### src/rtl/io_keys_conditioner_if.sv
// Key-conditioner bus: raw pins and clear mask in, the LSU-facing key word out.
interface io_keys_conditioner_if #(
  parameter int unsigned NUM_KEYS = 4
);
  logic [NUM_KEYS-1:0] keys_raw;
  logic [NUM_KEYS-1:0] i_clr;
  logic [31:0]         io_keys_o;

  modport master (output keys_raw, output i_clr, input io_keys_o);
  modport slave  (input keys_raw, input i_clr, output io_keys_o);
endinterface

### src/rtl/io_keys_conditioner.sv
// Synchronises, debounces and normalises board push-buttons, with sticky per-key press flags
// that software clears through a mask. Output word: levels in [NUM_KEYS-1:0], flags at bit 16.
module io_keys_conditioner #(
  parameter int unsigned NUM_KEYS        = 4,
  parameter int unsigned DEBOUNCE_CYCLES = 500000,
  parameter int unsigned ACTIVE_LOW      = 1
) (
  input logic                  clk,
  input logic                  rst_n,
  io_keys_conditioner_if.slave bus
);

  localparam int unsigned CntW = $clog2(DEBOUNCE_CYCLES + 1);
  localparam logic [CntW-1:0] CntMax = CntW'(DEBOUNCE_CYCLES - 1);
  localparam logic [NUM_KEYS-1:0] IdleRaw = (ACTIVE_LOW != 0) ? {NUM_KEYS{1'b1}}
                                                              : {NUM_KEYS{1'b0}};

  logic [NUM_KEYS-1:0] sync1_q, sync1_d;
  logic [NUM_KEYS-1:0] sync2_q, sync2_d;
  logic [NUM_KEYS-1:0] lvl_q, lvl_d;
  logic [NUM_KEYS-1:0] flag_q, flag_d;
  logic [CntW-1:0]     cnt_q [NUM_KEYS];
  logic [CntW-1:0]     cnt_d [NUM_KEYS];
  logic [NUM_KEYS-1:0] pressed;
  logic [NUM_KEYS-1:0] accept;
  logic [31:0]         keys_word;

  always_comb begin
    sync1_d = bus.keys_raw;
    sync2_d = sync1_q;
    pressed = (ACTIVE_LOW != 0) ? ~sync2_q : sync2_q;
    lvl_d   = lvl_q;
    flag_d  = flag_q;
    accept  = '0;
    for (int k = 0; k < NUM_KEYS; k++) begin
      cnt_d[k] = '0;
      if (pressed[k] != lvl_q[k]) begin
        if (cnt_q[k] == CntMax) begin
          accept[k] = 1'b1;
          lvl_d[k]  = pressed[k];
        end else begin
          cnt_d[k] = cnt_q[k] + 1'b1;
        end
      end
      // An accepted press beats a clear on the same edge; releases leave the flag alone.
      if (accept[k] && pressed[k]) begin
        flag_d[k] = 1'b1;
      end else if (bus.i_clr[k]) begin
        flag_d[k] = 1'b0;
      end
    end
  end

  always_ff @(posedge clk or negedge rst_n) begin
    if (!rst_n) begin
      sync1_q <= IdleRaw;
      sync2_q <= IdleRaw;
      lvl_q   <= '0;
      flag_q  <= '0;
      for (int k = 0; k < NUM_KEYS; k++) begin
        cnt_q[k] <= '0;
      end
    end else begin
      sync1_q <= sync1_d;
      sync2_q <= sync2_d;
      lvl_q   <= lvl_d;
      flag_q  <= flag_d;
      for (int k = 0; k < NUM_KEYS; k++) begin
        cnt_q[k] <= cnt_d[k];
      end
    end
  end

  always_comb begin
    keys_word                  = '0;
    keys_word[NUM_KEYS-1:0]    = lvl_q;
    keys_word[16 +: NUM_KEYS]  = flag_q;
  end

  assign bus.io_keys_o = keys_word;

endmodule

### src/flat_wrapper.sv
// flat-port wrapper written by rule: the top's interface ports become plain ports
module io_keys_conditioner_flat 
#(
  parameter int unsigned NUM_KEYS        = 4,
  parameter int unsigned DEBOUNCE_CYCLES = 500000,
  parameter int unsigned ACTIVE_LOW      = 1
)
  (clk, rst_n, bus_keys_raw, bus_i_clr, bus_io_keys_o);
  io_keys_conditioner_if #(.NUM_KEYS(NUM_KEYS)) bus_i ();
  input logic clk;
  input logic rst_n;
  input wire logic [$bits(bus_i.keys_raw)-1:0] bus_keys_raw;
  input wire logic [$bits(bus_i.i_clr)-1:0] bus_i_clr;
  output wire logic [$bits(bus_i.io_keys_o)-1:0] bus_io_keys_o;
  assign bus_i.keys_raw = bus_keys_raw;
  assign bus_i.i_clr = bus_i_clr;
  assign bus_io_keys_o = bus_i.io_keys_o;
  io_keys_conditioner #(.NUM_KEYS(NUM_KEYS), .DEBOUNCE_CYCLES(DEBOUNCE_CYCLES), .ACTIVE_LOW(ACTIVE_LOW)) u_core (.clk(clk), .rst_n(rst_n), .bus(bus_i));
endmodule
### config.mk
export PLATFORM = ihp-sg13g2
export DESIGN_NAME = io_keys_conditioner_flat
export DESIGN_NICKNAME = d
export VERILOG_FILES = /design/src/rtl/io_keys_conditioner_if.sv /design/src/rtl/io_keys_conditioner.sv /design/src/flat_wrapper.sv
export SDC_FILE = /design/constraint.sdc
export NUM_CORES = 1
export LEC_CHECK = 0
export ABC_AREA = 1
export ABC_CLOCK_PERIOD_IN_PS = 2170
export BUFFER_PORTS_ARGS = -buffer_cell sg13g2_buf_4
export CAP_MARGIN = 15
export CORE_AREA = 18 18 168 171
export DETAILED_ROUTE_END_ITERATION = 10
export DIE_AREA = 0 0 186 189
export GPL_ROUTABILITY_DRIVEN = 0
export HOLD_SLACK_MARGIN = 0.08
export PLACE_DENSITY_LB_ADDON = 0.15
export SLEW_MARGIN = 40
export SYNTH_ARGS = -nofsm -noshare
export SYNTH_HDL_FRONTEND = slang
export SYNTH_SLANG_ARGS = --single-unit
### constraint.sdc
create_clock -name clk -period 2.17 [get_ports clk]
set_input_delay 0.1085 -clock clk [delete_from_list [all_inputs] [get_ports clk]]
set_output_delay 0.1085 -clock clk [all_outputs]
set_load 0.05 [all_outputs]
# Word-level counts from Yosys, hierarchy flattened
# Cells that the tools add are included.
# totals
output_inout_bits,32
regBits,92
wordCells,63
in_bits,10
# classes
bitwise_logic,1
addsub,4
n_reduce_logical,12
n_mux,24
n_eq_ne,8
# ops
operator,n
19-bit two-way mux,8
"19-bit by 1-bit adder with 19-bit output, second input constant",4
"19-bit equality test, second input constant",4
1-bit two-way mux,16
2-bit AND reduction,4
2-bit nonzero test,4
1-bit logical AND,4
1-bit inequality test,4
4-bit NOT,1

# Logic depth before layout (Yosys ltp)
# depth
depth_word,5
mapped_depth,14

# Worst setup path before layout
# OpenSTA, ideal clock, no wires.
# synth_path
path_kind,reg-to-reg
from,register u_core.cnt_q[59] (netlist bit)
to,register u_core.cnt_q[75] (netlist bit)
setup_slack_ns,0.595
path_buffers,0
arrival_ns,1.456
period_less_slack_ns,1.575
path_stages_with_launch,12
setup_ns,0.119
path_cell_list,dfrbpq_1 inv_8 nor3_2 nand4_1 nor3_2 nand3_1 nor3_2 nand3_1 nor3_2 nand2_2 nand2_2 nor2b_2
# synth_lines
item,line_no,text
start: declaration,io_keys_conditioner.sv:22,logic [CntW-1:0] cnt_q [NUM_KEYS];
start signal: indexed assignment,io_keys_conditioner.sv:69,cnt_q[k] <= cnt_d[k];

==> flow_summary_export.csv <==
group,metric,value,unit
status,status,"finished, violations left",
status,failed_checks,"fanout limit",
cells_and_area,fin_nets,551,
timing,fin_crit_sh,83.5,%
die,rows,40,
worst_setup_path,startpoint_type,"flip-flop",
hold_path,hp-start,"u_core.sync1_q[2]",
die,dieArea,35200,µm²
cells_and_area,final_cells,543,
grt,grt_pass1_vias,3271,
logic_synthesis,synth-seq-cells,92,
timing,setup_violations,0,
logic_synthesis,ys_top_cells_by_area,"dfrbpq_1 58%, nor2_1 8.8%, nor3_1 8.0%, inv_1 5.9%, nand2_1 2.8%",
worst_setup_path,crit_family,"simple AND/OR/NAND/NOR gates",
timing,timing.fmax,0.552,GHz
grt,grt_pass1_wl,18900,µm
die,nWellTaps,0,
detailed_routing,drt_wl_total,11000,µm
power_and_ir_drop,p_per_area,453,nW/µm²
detailed_routing,drcViolationCount,0,
die,coreArea,22600,µm²
cts,root_buffer,"buf_8",
cells_and_area,multi_input_area,2520,µm²
power_and_ir_drop,cellLeakagePower,898,nW
logic_synthesis,yosysSeqAreaShare,58.5,%
placed_design,port_buffers,17,
cts,htreeDepth,4,
timing,drv_fanout,1,
placed_design,pre_cts_slack,369,ps
worst_setup_path,crit_buf_inv,1,
worst_setup_path,crit_type,"flip-flop to flip-flop",
grt,grt_start_max_net_pins,17,
detailed_routing,drt_first_iter_violations,138,
logic_synthesis,synthTopCellsByCount,"93 x nor2_1, 92 x dfrbpq_1, 83 x inv_1",
worst_setup_path,critical_path.slowest_cell,"dfrbpq_1",
detailed_routing,drtPass1Iterations,4,
cts,cts.sinks,92,
worst_setup_path,cp-end-kind,"flip-flop",
detailed_routing,drtAntennaViolNets,0,
cts,clock_latency,300,ps
die,fp.dieW,186,µm
cells_and_area,syn_to_final_growth,16.5,%
worst_setup_path,r2r-start,"u_core.cnt_q[59]",
timing,layout_setup_ws,357,ps
cts,ctsResizeCount,0,
grt,grt_usage,4.59,%
grt,antenna_found_initial,0,
cells_and_area,regArea,4510,µm²
die,die_h,189,µm
cells_and_area,drive_gt1_share,11.6,%
logic_synthesis,synth.distinct_cells,24,
grt,grt_overflow,0,
worst_setup_path,crit_required,2350,ps
logic_synthesis,synth_flop_cell,"dfrbpq_1",
hold_path,hp-class,"flip-flop to flip-flop",
logic_synthesis,synth_top_cell_by_area,"dfrbpq_1",
worst_setup_path,crit_chain,"inv_8 > nor3_2 > nand4_1 > nor3_2 > nand3_1 > nor3_2 > nand3_1 > nor3_2 > nand2_2 > nand2_2 > nor2b_2",
timing,hold_viol,0,
worst_setup_path,cpMostUsedCell,"nor3_2",
detailed_routing,viasPerCell,5.62,
cells_and_area,finalCoreUtilization,39.6,%
die,initial_core_util,34.0,%
cts,cts_buffers,17,
timing,hold_ws,192,ps
cts,clkTransAtPathRegs,30,ps
worst_setup_path,crit_arrival,1990,ps
timing,fin_skew,6.39,ps
logic_synthesis,yosysMostFrequentCell,"nor2_1",
timing,slew_viol_final,0,
timing,worstMarginPinSlew,370,ps
timing,final.min_clock_period,1810,ps
worst_setup_path,cp_slowest_stage_delay,240,ps
timing,fin_setup_tns,0,ps
detailed_routing,wl_per_cell,20.3,µm
cts,clockBufferDepth,2,
detailed_routing,routed-via-count,3051,
timing,slew_headroom,85.2,%
logic_synthesis,yosys_warnings,1,
cells_and_area,n_antenna_cell,0,
run,cap_violations,0,
cts,tritoncts,"built",
power_and_ir_drop,max-vdd-ir-drop,9.52,mV
timing,rsz0062_at_grt,"false",
logic_synthesis,synth_cells,483,
placed_design,place_inst,513,
worst_setup_path,critPathLaunch,"u_core.cnt_q[59]",
logic_synthesis,synth.cell_area,7710,µm²
cells_and_area,fillers,1411,
die,io_pins,42,
worst_setup_path,cp_max_fo,5,
placed_design,dpl.hpwl,8250,µm
logic_synthesis,synth_top_area_share,58.5,%
logic_synthesis,synth_area_per_cell,16.0,µm²
## per-layer routing
layer / wire [µm] / track usage (%) / vias up
Metal1: - / - / 1699
Metal2: 5920 / 11.0 / 1345
Metal3: 5060 / 7.67 / 7
Metal4: 28 / 0 / 0
Metal5: 0 / 0 / -
## cell families after synthesis
| logic type | after synthesis | share of synthesized area (%) |
|---|---|---|
| AOI/OAI and AO/OA | 10 | 1.18 |
| xor gates and xnor gates | 4 | 0.753 |
| buffers and inverters | 112 | 8.73 |
| DFF | 92 | 58.5 |
| muxes | 2 | 0.471 |
| other | 1 | 0.0942 |
| and+or+nand+nor | 262 | 30.3 |
## layout by cell type (no fill, tap or decap)
cell type       n
mux2_1          2
dfrbpq_1       92
nand2b_1        5
buf_2           1
buf_8           1
buf_16         16
nor4_1         11
nor2b_1         4
nand3_1         9
nor2_1         93
or4_1           2
o21ai_1         8
nand2_1        30
a21oi_1         2
tielo          24
inv_1          87
inv_8           1
nand4_1        12
nor2_2          2
nor3_2         12
buf_1          16
dlygate4sd3_1   9
buf_4          18
nor3_1         68
xor2_1          2
nand2_2         7
xnor2_1         2
nand3b_1        2
nor2b_2         5
## repair_timing
item / in CTS / in global routing
setup buffers: 0 / 0
endpoints found under the setup margin: 0 / 0
hold buffers: 9 / 0
endpoints found under the hold margin: 13 / 0
## flip-flops by register name, summed over array words and instances, names as in the netlist
register	flops
u_core.cnt_q	76
u_core.flag_q	4
u_core.lvl_q	4
u_core.sync1_q	4
u_core.sync2_q	4
## area by class of cell
class | count | share of cell area, %
Sequential cell | 92 | 50.2
Timing Repair Buffer | 44 | 5.94
Tie cell | 24 | 1.94
Clock buffer | 17 | 8.35
Clock inverter | 4 | 0.243
Inverter | 84 | 5.24
Multi-Input combinational cell | 278 | 28.1
## stage by stage
stage	instance area, µm²	power [mW]
CTS	8980	4.10
global route	8980	4.18
finish	8980	4.07
detailed placement	8060	2.45
global placement	8060	2.45
floorplan	7870	2.42
## path summary, 6_finish.rpt
kind                       slack [ps]                 to  depth (start not counted)
min in group asynchronous         390   u_core.cnt_q[22]                          2
min                               190  u_core.sync2_q[2]                          0
min reg2reg                       190  u_core.sync2_q[2]                          0
max                               360   u_core.cnt_q[75]                         11
max reg2reg                       360   u_core.cnt_q[75]                         11
max in group asynchronous        1120   u_core.cnt_q[51]                          5
## power by group
group,switching (mW),internal [mW]
registers,0.00832,2.31
clock network,0.513,1.11
logic,0.0889,0.0327
(Power assumes the default switching activity.)
